## src/rtl/bc_pkg.sv

```systemverilog
// Shared definitions for the basic-computer I/O and interrupt controller.
package bc_pkg;

  localparam int IO_WIDTH_DEF = 8;

  // Bit positions within io_op (IR[11:6]); higher index wins when several are set.
  localparam int OP_INP = 5;
  localparam int OP_OUT = 4;
  localparam int OP_SKI = 3;
  localparam int OP_SKO = 2;
  localparam int OP_ION = 1;
  localparam int OP_IOF = 0;

  typedef enum logic [1:0] {IDLE, RT0, RT1, RT2} intr_state_t;

  typedef enum logic [2:0] {
    IO_NONE, IO_INP, IO_OUT, IO_SKI, IO_SKO, IO_ION, IO_IOF
  } io_cmd_t;

  // Reduce the io_op field to the single command it selects.
  function automatic io_cmd_t decode_op(input logic [5:0] op);
    io_cmd_t c;
    c = IO_NONE;
    if      (op[OP_INP]) c = IO_INP;
    else if (op[OP_OUT]) c = IO_OUT;
    else if (op[OP_SKI]) c = IO_SKI;
    else if (op[OP_SKO]) c = IO_SKO;
    else if (op[OP_ION]) c = IO_ION;
    else if (op[OP_IOF]) c = IO_IOF;
    return c;
  endfunction

endpackage

```

## src/rtl/io_flag_port.sv

```systemverilog
// Data register plus status flag; used for both the keyboard (INPR/FGI)
// and the printer (OUTR/FGO) sides.
module io_flag_port #(
  parameter int   W        = 8,
  parameter logic FLAG_RST = 1'b0
) (
  input  logic         clk,
  input  logic         rst,
  input  logic         ld,
  input  logic [W-1:0] ld_data,
  input  logic         set,
  input  logic         clr,
  output logic [W-1:0] data,
  output logic         flag
);

  logic [W-1:0] data_q, data_d;
  logic         flag_q, flag_d;

  // Next state: set beats clear so a simultaneous event is never lost.
  always_comb begin
    data_d = ld ? ld_data : data_q;
    flag_d = flag_q;
    if (set)      flag_d = 1'b1;
    else if (clr) flag_d = 1'b0;
  end

  // Register update with synchronous reset.
  always_ff @(posedge clk) begin
    if (rst) begin
      data_q <= '0;
      flag_q <= FLAG_RST;
    end else begin
      data_q <= data_d;
      flag_q <= flag_d;
    end
  end

  assign data = data_q;
  assign flag = flag_q;

endmodule

```

## src/rtl/io_intr_ctrl.sv

```systemverilog
// I/O instruction execution and interrupt-cycle sequencer for the
// 16-bit basic computer. Owns INPR, OUTR, FGI, FGO, IEN and R.
module io_intr_ctrl
  import bc_pkg::*;
#(
  parameter int          IO_WIDTH = IO_WIDTH_DEF,
  parameter logic [11:0] VEC_ADDR = 12'h000
) (
  input  logic                clk,
  input  logic                rst,
  input  logic                io_exec,
  input  logic [5:0]          io_op,
  input  logic                instr_end,
  input  logic [IO_WIDTH-1:0] ac_lo,
  input  logic                kbd_valid,
  input  logic [IO_WIDTH-1:0] kbd_data,
  output logic                kbd_ready,
  output logic                prn_valid,
  output logic [IO_WIDTH-1:0] prn_data,
  input  logic                prn_ready,
  output logic [IO_WIDTH-1:0] inpr,
  output logic                ac_ld_inpr,
  output logic                pc_skip,
  output logic                intr_active,
  output logic                ar_ld_vec,
  output logic                tr_ld_pc,
  output logic                mem_wr_tr,
  output logic                pc_ld_vec,
  output logic                pc_inr,
  output logic                sc_clr,
  output logic                ien
);

  // VEC_ADDR is applied by the datapath when ar_ld_vec/pc_ld_vec fire;
  // this block only sequences the strobes.

  intr_state_t state_q, state_d;
  logic        ien_q, ien_d;
  logic        r_q, r_d;
  logic        fgi, fgo;
  io_cmd_t     cmd;
  logic        kbd_fire, prn_fire;

  assign kbd_ready = ~fgi;
  assign prn_valid = ~fgo;
  assign kbd_fire  = kbd_valid & ~fgi;
  assign prn_fire  = prn_ready & ~fgo;

  // I/O instructions are only honoured outside the interrupt cycle and never on a reset cycle.
  always_comb begin
    cmd = IO_NONE;
    if (io_exec && state_q == IDLE && !rst) cmd = decode_op(io_op);
  end

  // Keyboard side: a new character wins over a same-cycle INP clear.
  io_flag_port #(.W(IO_WIDTH), .FLAG_RST(1'b0)) u_kbd (
    .clk     (clk),
    .rst     (rst),
    .ld      (kbd_fire),
    .ld_data (kbd_data),
    .set     (kbd_fire),
    .clr     (cmd == IO_INP),
    .data    (inpr),
    .flag    (fgi)
  );

  // Printer side: OUT wins over a same-cycle printer accept so the new byte is not dropped.
  io_flag_port #(.W(IO_WIDTH), .FLAG_RST(1'b1)) u_prn (
    .clk     (clk),
    .rst     (rst),
    .ld      (cmd == IO_OUT),
    .ld_data (ac_lo),
    .set     (prn_fire & (cmd != IO_OUT)),
    .clr     (cmd == IO_OUT),
    .data    (prn_data),
    .flag    (fgo)
  );

  // Same-cycle decode strobes.
  always_comb begin
    ac_ld_inpr = (cmd == IO_INP);
    pc_skip    = ((cmd == IO_SKI) & fgi) | ((cmd == IO_SKO) & fgo);
  end

  // IEN next value; the interrupt cycle always leaves interrupts disabled.
  always_comb begin
    ien_d = ien_q;
    if (cmd == IO_ION) ien_d = 1'b1;
    if (cmd == IO_IOF) ien_d = 1'b0;
    if (state_q == RT2) ien_d = 1'b0;
  end

  // Interrupt FSM next state and datapath strobes; entry uses the registered IEN.
  always_comb begin
    state_d   = state_q;
    r_d       = r_q;
    ar_ld_vec = 1'b0;
    tr_ld_pc  = 1'b0;
    mem_wr_tr = 1'b0;
    pc_ld_vec = 1'b0;
    pc_inr    = 1'b0;
    sc_clr    = 1'b0;
    unique case (state_q)
      IDLE: begin
        if (instr_end && ien_q && (fgi || fgo)) begin
          state_d = RT0;
          r_d     = 1'b1;
        end
      end
      RT0: begin
        ar_ld_vec = !rst;
        tr_ld_pc  = !rst;
        state_d   = RT1;
      end
      RT1: begin
        mem_wr_tr = !rst;
        pc_ld_vec = !rst;
        state_d   = RT2;
      end
      RT2: begin
        pc_inr  = !rst;
        sc_clr  = !rst;
        r_d     = 1'b0;
        state_d = IDLE;
      end
      default: state_d = IDLE;
    endcase
  end

  // Control state registers.
  always_ff @(posedge clk) begin
    if (rst) begin
      state_q <= IDLE;
      ien_q   <= 1'b0;
      r_q     <= 1'b0;
    end else begin
      state_q <= state_d;
      ien_q   <= ien_d;
      r_q     <= r_d;
    end
  end

  assign intr_active = r_q;
  assign ien         = ien_q;

endmodule

```

## config.mk

```make
export PLATFORM = ihp-sg13g2
export DESIGN_NAME = io_intr_ctrl
export DESIGN_NICKNAME = d
export VERILOG_FILES = /design/src/rtl/bc_pkg.sv /design/src/rtl/io_flag_port.sv /design/src/rtl/io_intr_ctrl.sv
export SDC_FILE = /design/constraint.sdc
export NUM_CORES = 1
export LEC_CHECK = 0
export BUFFER_PORTS_ARGS = -buffer_cell sg13g2_buf_4
export CAP_MARGIN = 10
export CORE_MARGIN = 25
export CORE_UTILIZATION = 52
export DETAILED_ROUTE_END_ITERATION = 7
export HOLD_SLACK_MARGIN = 0.15
export PLACE_DENSITY_LB_ADDON = 0.2
export REMOVE_ABC_BUFFERS = 1
export SLEW_MARGIN = 20
export SYNTH_ARGS = -nofsm -noshare
export SYNTH_HDL_FRONTEND = slang
export SYNTH_SLANG_ARGS = --single-unit
```

## constraint.sdc

```tcl
create_clock -name clk -period 1.25 [get_ports clk]
set_input_delay 0.0625 -clock clk [delete_from_list [all_inputs] [get_ports clk]]
set_output_delay 0.0625 -clock clk [all_outputs]
set_load 0.01 [all_outputs]
```

==> results of run 1 <==
[critical path: stages]
cell	delay, ps
dlygate4sd3_1	360
buf_4	100
nor2b_2	70
nand4_1	160
o21ai_1	60
dlygate4sd3_1	390
nand2b_1	60
[sequential cells by signal, indices dropped and copies added (netlist names)]
| signal | flops |
|---|---|
| u_kbd.data | 8 |
| u_prn.data | 8 |
| state_q | 2 |
| ien | 1 |
| intr_active | 1 |
| u_kbd.flag | 1 |
| u_prn.flag | 1 |
[worst paths after layout]
kind / start / endpoint / slack (ps) / cells past startpoint
max: rst / u_prn.flag / 60 / 7
min: io_op[4] / ien / 190 / 4
max reg2reg: state_q[1] / u_prn.flag / 70 / 5
min reg2reg: u_kbd.data[5] / u_kbd.data[5] / 310 / 2
[cells in the mapped netlist (all sizes together)]
cell type | instances | area, sq um
and2 | 4 | 36.3
buf | 8 | 92.5
nand3b | 1 | 12.7
nand2b | 4 | 36.3
nor2b | 2 | 21.8
a21oi | 19 | 216
inv | 5 | 27.2
o21ai | 5 | 45.4
mux2 | 1 | 18.1
a22oi | 2 | 21.7
dfrbpq | 22 | 1080
and3 | 1 | 12.7
nand4 | 2 | 21.8
nand3 | 1 | 9.07
tiehi | 1 | 7.26
or2 | 1 | 9.07
nor3 | 3 | 27.2
xnor2 | 1 | 14.5
nor2 | 8 | 61.7
nand2 | 36 | 290
and4 | 1 | 14.5
[area by class of cell]
type                       instances  share of cell area [%]
clock buffer                       5                    1.31
clock inverter                     2                   0.315
inverter                           5                   0.789
multi-input combinational         92                    25.2
sequential                        22                    31.3
tie                               22                    4.63
timing repair buffer              87                    36.4
[repair_timing]
action / CTS / global route
hold buffers: 24 / 1
resized for setup: 0 / 2
endpoints found under the hold margin: 21 / 1
setup endpoints to repair: 0 / 1
setup buffers: 0 / 2
[routing by layer]
layer / track usage, % / wire, um
Metal2: 18.7 / 3490
Metal3: 8.54 / 2260
Metal4: 0.264 / 317
Metal5: 0 / 0
[through the flow]
stage                     hold slack (ps)  total power, uW  setup WS, ps  instance area [sq um]
final                                 190             1450          63.6                   3450
after global routing                  185             1500          9.07                   3450
after CTS                             156             1440          56.6                   3420
after detailed placement              228             1170           248                   2970
after global placement                226             1170           291                   2970
after floorplan                       112             1060           342                   2130
[logic make-up after synthesis]
group / Yosys count
AO/OA/AOI/OAI: 26
buffers and inverters: 13
flip-flops: 22
other: 1
multiplexers: 1
AND/OR/NAND/NOR: 64
XOR/XNOR: 1
[power by group through the flow]
stage	clock [uW]	combinational, uW	sequential (uW)
global placement	0	162	1000
finish	234	223	988
floorplan	0	54.8	1010
detailed placement	0	167	1000
CTS	242	214	986
global route	268	241	988
==> run summary, run 1 <==
Compared with the post-synthesis result, the final layout area differs by 66.4%. The tools report the number of pins with negative max-slew slack in the final report as 0. The number of I/O pins was 56. The tools report the first-pass iteration count of the detailed router as 4. The wire-length estimate of the detail-placed layout is 4.23 mm. In this run the mean area of a mapped cell was 16.2 sq um. Nature of the critical path startpoint: an input port. The floorplan step set the die width to 113 um. The total number of yosys warnings is 1, and the routed via count divided by cell count is 5.26. Per report_power, the combinational group accounts for 15.5% of the total. The slew at the pin closest to its max-slew limit is 315 ps, and the area of the core is 0.00377 sq mm.

The run gives 16 as the site row count. Counting along the longest clock path gives a buffer depth of 2. Global routing used 6.55% of the available tracks. The peak supply drop is 3.16 mV, and the simple-gate area share of the yosys netlist is 26.7%. The clock slew seen by the registers of the worst setup and hold paths was 70 ps. The synthesized netlist cell count was 128. The placed instance count was 201; the leakage power was 0.0600 uW. For this design the ratio of total power to cell area is 419 mW/mm^2. The logs give 0 for the max-fanout violation count and 0 for the count of unresolved DRC violations after routing. Kind of capture point of the worst setup path: a flip-flop.

The portion of the clock cycle consumed by the worst path in the final layout was 94.9%. The largest family of logic cells by synthesized area is simple AND/OR/NAND/NOR gates. Across the routed clock network, the largest skew measured is 5.06 ps. The netlist uses 27 different library cells.

The sequential share of the synthesized area is 52.0%. The tools report the final standard cell count with taps included and fillers excluded as 235. Headroom to the max-slew limit came out at 87.4%. The port buffer count was 55; the final antenna-violating net count was 0.

For this run, the post-layout net count is 263. CTS placed an instance of buf_2 at the clock tree root. Net switching is 17.3% of the power. Across the whole layout, storage elements account for 0.00108 sq mm.

0 antenna diodes ended up in the layout. The H-tree was split into 2 levels. For the worst-skew pair, the clock arrives at the later sink with an insertion delay of 200 ps. Max-cap violations in this run came to 0.

The run gives 1280 ps as the arrival time of data at the critical path endpoint. For the die area, the log shows 0.0128 sq mm. TritonCTS built the clock tree. The flip-flop and latch count after synthesis is 22, and the highest attainable clock frequency is 0.843 GHz. Commonest non-fill, non-tap cell in the layout: buf_4. The y dimension of the die came out at 113 um. The first global-routing pass estimated 8.62 mm of wire. Setup repair after global routing left no endpoint under its margin.

Counting the fill cells in the layout gives 95. The critical path is of the input port to flip-flop type. The multi-input combinational cells in the finished layout cover a total of 869 sq um. Setup violations remaining at the end of the flow were counted as 0.

The proportion of power drawn by flip-flops and latches was 68.4%. Across the placement rows, the number of tap cells is 0. For this block, the via count after detailed routing is 1235. The clock network power share is 16.2%. Leaving out fill and tap cells, the most frequent cells in the layout are 55 x buf_4, 28 x nand2_1, 25 x dlygate4sd3_1. For this design the total switching power over the nets is 250 uW.

The xor/xnor cell area share of the yosys netlist was 0.700%. The routed design has 6.07 mm of wire. The worst hold path class was input port to flip-flop.

The internal power of the cells totals 1190 uW. The logs give 1184 for the number of global-route vias before repair and 0.00207 sq mm for the area of the mapped netlist. The pin count of the biggest net entering global routing is 9.

The logs give 0 for the initial antenna violation count and 1340 ps for the required time reported for the critical path endpoint. The global placer's final weighted congestion came out at 0.515. Counting every sink on the clock net gives 22.

Number of failing hold endpoints at the final stage: 0. The clock period minus worst slack is 1190 ps, and the number of buffers created by CTS is 5. Of the cells placed in the final design, the portion with a size suffix greater than 1 is 34.0%. The run finished with clean final reports. Along the worst path, the maximum fanout reaches 8. Summed over all layers, the global routing overflow is 0. The iteration-0 DRC count of the detailed router was 85. Of the post-synthesis cell area, the part taken by muxes is 0.875%.

The synthesized netlist devotes 13.6% of its cell area to compound gates. The final-layout setup total negative slack was 0 ps. The logs give 91.4% for the final core utilization and 55.0% for the initial standard-cell utilization of the core.

After detailed routing, the average wire length per cell comes to 25.8 um.
No activity file was read; power rests on OpenSTA's default activity.
==> run 2, diff against run 1 <==
CORE_UTILIZATION = 40   (was 52)
==> run 2 against run 1 <==
Final area is 0.68% lower. Register-to-register slack better by 30 ps. Worst hold slack worse by 29 ps. Largest power group unchanged. Clock power is 32% higher. Maximum frequency is 0.59% higher. First-iteration DRC count is 52% lower. Critical path type unchanged. Worst setup slack better by 7.0 ps. Sequential share of layout area is 0.11 points higher. Final cell count is 1.7% lower. Via count is 12% lower.
==> run summary, run 2 (synthesis results as in run 1) <==
The run finished with clean final reports. The site row count is 18 (+2). The clock root buffer master was buf_4. The tools report the setup skew after layout as 1.79 ps (-3.27 ps). The number of cells on the worst reg-to-reg path is 5 (unchanged), and the worst-path maximum fanout is 8 (unchanged). The worst setup path is launched from an input port.

The total power per unit cell area was 442 mW/mm^2 (+5.6%). The number of buffers created by CTS was 5 (unchanged); the global placer's final weighted congestion was 0.521 (+1.1%). Cell repeated most along the worst path: dlygate4sd3_1. The top cell types in the final layout, fill and taps aside, are 60 x buf_4, 28 x nand2_1, 23 x dlygate4sd3_1. The logs give 0 (unchanged) for the count of unresolved DRC violations after routing and 0 (unchanged) for the initial antenna violation count. The slew at the pin closest to its max-slew limit was 306 ps (-9.39 ps); the detailed-placement wirelength estimate was 4.30 mm (+1.6%).

The worst hold path class was input port to flip-flop. The delay of the slowest critical-path stage came out at 380 ps (about the same). TritonCTS built the clock tree. Routed via count divided by cell count: 4.70 (-11%). The clock period minus worst slack is 1180 ps (-6.99 ps), and the die area is 0.0149 sq mm (+16%). The number of I/O pins came out at 56 (unchanged). The logs give 0.00108 sq mm (-0.34%) for the sequential cell area in the final layout and 2 (unchanged) for the maximum count of clock buffers along a single path. The final core utilization was 70.4% (-21 points); the count of clock tree sinks was 22 (unchanged). The port buffer count works out to 55 (unchanged). Total congestion overflow after global routing: 0 (unchanged). The tools report the pin count of the biggest net entering global routing as 9 (unchanged). The number of nets at the end of the flow is 259 (-1.5%), and the number of pins with negative max-slew slack in the final report is 0 (unchanged). The worst setup slack before clock tree synthesis was 251 ps (+2.96 ps). The setup slack on the worst flop-to-flop path was 100 ps (+30 ps). The critical path is of the input port to flip-flop type.

Area of the core: 0.00487 sq mm (+29%). The max-fanout violation count is 0 (unchanged), and the worst slew slack as a fraction of its limit is 87.8% (+0.37 points). For the first-pass iteration count of the detailed router, the log shows 4 (unchanged). The worst setup path is captured at a flip-flop. The required time reported for the critical path endpoint came out at 1330 ps (about the same). For the net load switching power, the log shows 252 uW (+0.80%). The layout overhead on the synthesized area works out to 65.3%. The run gives 2 (unchanged) as the number of levels in the clock H-tree.

The highest attainable clock frequency was 0.848 GHz (+0.59%). The power share of the combinational group is 14.1% (-1.4 points), and the y dimension of the die is 122 um (+7.8%). The tools report the proportion of power drawn by flip-flops and latches as 65.5% (-2.9 points). The tools report the setup-violating endpoint count in the final report as 0 (unchanged).

The instance count on the critical path is 7 (unchanged), and the initial standard-cell utilization of the core is 42.6% (-12 points). Total vias in the final route: 1086 (-12%). The arrival time of data at the critical path endpoint is 1260 ps (-20 ps). Worst hold path cell count: 4 (unchanged).

The average wire length per cell after detail routing is 23.1 um (-10%). The setup fix buffers added after clock tree synthesis was 0 (unchanged); the final worst setup slack was 70.6 ps (+6.99 ps). Iteration-0 DRC count of the detailed router: 41 (-52%). Insertion delay of the later-clocked pin in the worst-skew pair: 190 ps (about the same). The run gives 20.4% (+4.2 points) as the clock network power share. The logs give 0.120 uW (+100%) for the leakage power and 1166 (-1.5%) for the number of global-route vias before repair. The total buffers and inverters traversed by the critical path works out to 3 (unchanged). Walking the worst path, the cells encountered are dlygate4sd3_1, buf_4, nor2b_2, nand4_1, o21ai_1, dlygate4sd3_1, nand2b_1. Cell with the largest stage delay on the worst path: dlygate4sd3_1. The global-route usage over all layers was 5.10% (-1.5 points); the share of cells above drive strength 1 was 33.8% (-0.28 points). The number of failing hold endpoints at the final stage is 0 (unchanged).

The commonest non-fill, non-tap cell in the layout is buf_4. The portion of the clock cycle consumed by the worst path in the final layout is 94.4% (-0.56 points), and the final antenna-violating net count is 0 (unchanged). Area of the multi-input gates: 869 sq um (unchanged).

For the routed wire length, the log shows 5.34 mm (-12%). Count of inserted antenna diode cells: 0 (unchanged). Grouping stages by cell kind, the critical path spends the most delay in buffers and inverters.

The number of well taps is 0 (unchanged), and the first-pass GRT wire length is 7.89 mm (-8.4%). The clock slew seen by the registers of the worst setup and hold paths is 40 ps (-30 ps). Setup repair after global routing left no endpoint under its margin. The count of maximum capacitance violations was 0 (unchanged); the internal portion of total power was 1260 uW (+5.7%).

The run gives 0 ps (unchanged) as the final-layout setup total negative slack. The peak supply drop came out at 3.66 mV (+16%). The switching part of the total works out to 16.7% (-0.68 points). The horizontal die dimension is 122 um (+7.8%), and the filler cell count is 236 (+150%).
run 2: what timing repair did:
item	4_1_cts	5_1_grt
resized for setup	0	0
endpoints found under the setup margin	0	1
endpoints found under the hold margin	21	1
hold buffers	22	1
run 2: final timing paths:
check | startpoint | endpoint
max | rst | u_prn.flag
min | io_op[3] | ien
max reg2reg | state_q[1] | u_prn.flag
min reg2reg | u_kbd.data[3] | u_kbd.data[3]
run 2: area by class of cell:
type | count | area share, %
clock buffers | 5 | 2.12
tie cells | 22 | 4.66
inverters | 5 | 0.794
flip-flops and latches | 22 | 31.4
clock inverters | 2 | 0.318
repair buffers | 83 | 35.3
multi-input cells | 92 | 25.4
run 2: tightest hold or removal path: stages:
cell and delay (ps):
buf_4 70, nor2_1 50, nand4_1 60, o21ai_1 70
run 2: through the flow:
| step | instances | total power [uW] | hold WS, ps | area, sq um |
|---|---|---|---|---|
| after floorplan | 141 | 1060 | 112 | 2130 |
| after global placement | 201 | 1170 | 226 | 2970 |
| after detailed placement | 201 | 1170 | 229 | 2970 |
| after CTS | 230 | 1520 | 151 | 3410 |
| after global routing | 231 | 1570 | 165 | 3430 |
| final | 231 | 1520 | 161 | 3430 |
run 2: metal layers:
metal / up-vias / part of all wire (%) / GRT usage [%] / routed length [um]
Metal5: - / 0 / 0 / 0
Metal4: 0 / 0.32 / 0 / 17
Metal1: 617 / - / - / -
Metal2: 463 / 60 / 13.8 / 3220
Metal3: 6 / 39 / 7.36 / 2100
run 2: power by group through the flow:
stage	Clock, uW	Sequential [uW]	Combinational, uW
final	309	992	214
after floorplan	0	1010	54.8
after CTS	320	992	211
after global placement	0	1000	164
after global routing	348	994	232
after detailed placement	0	1000	168
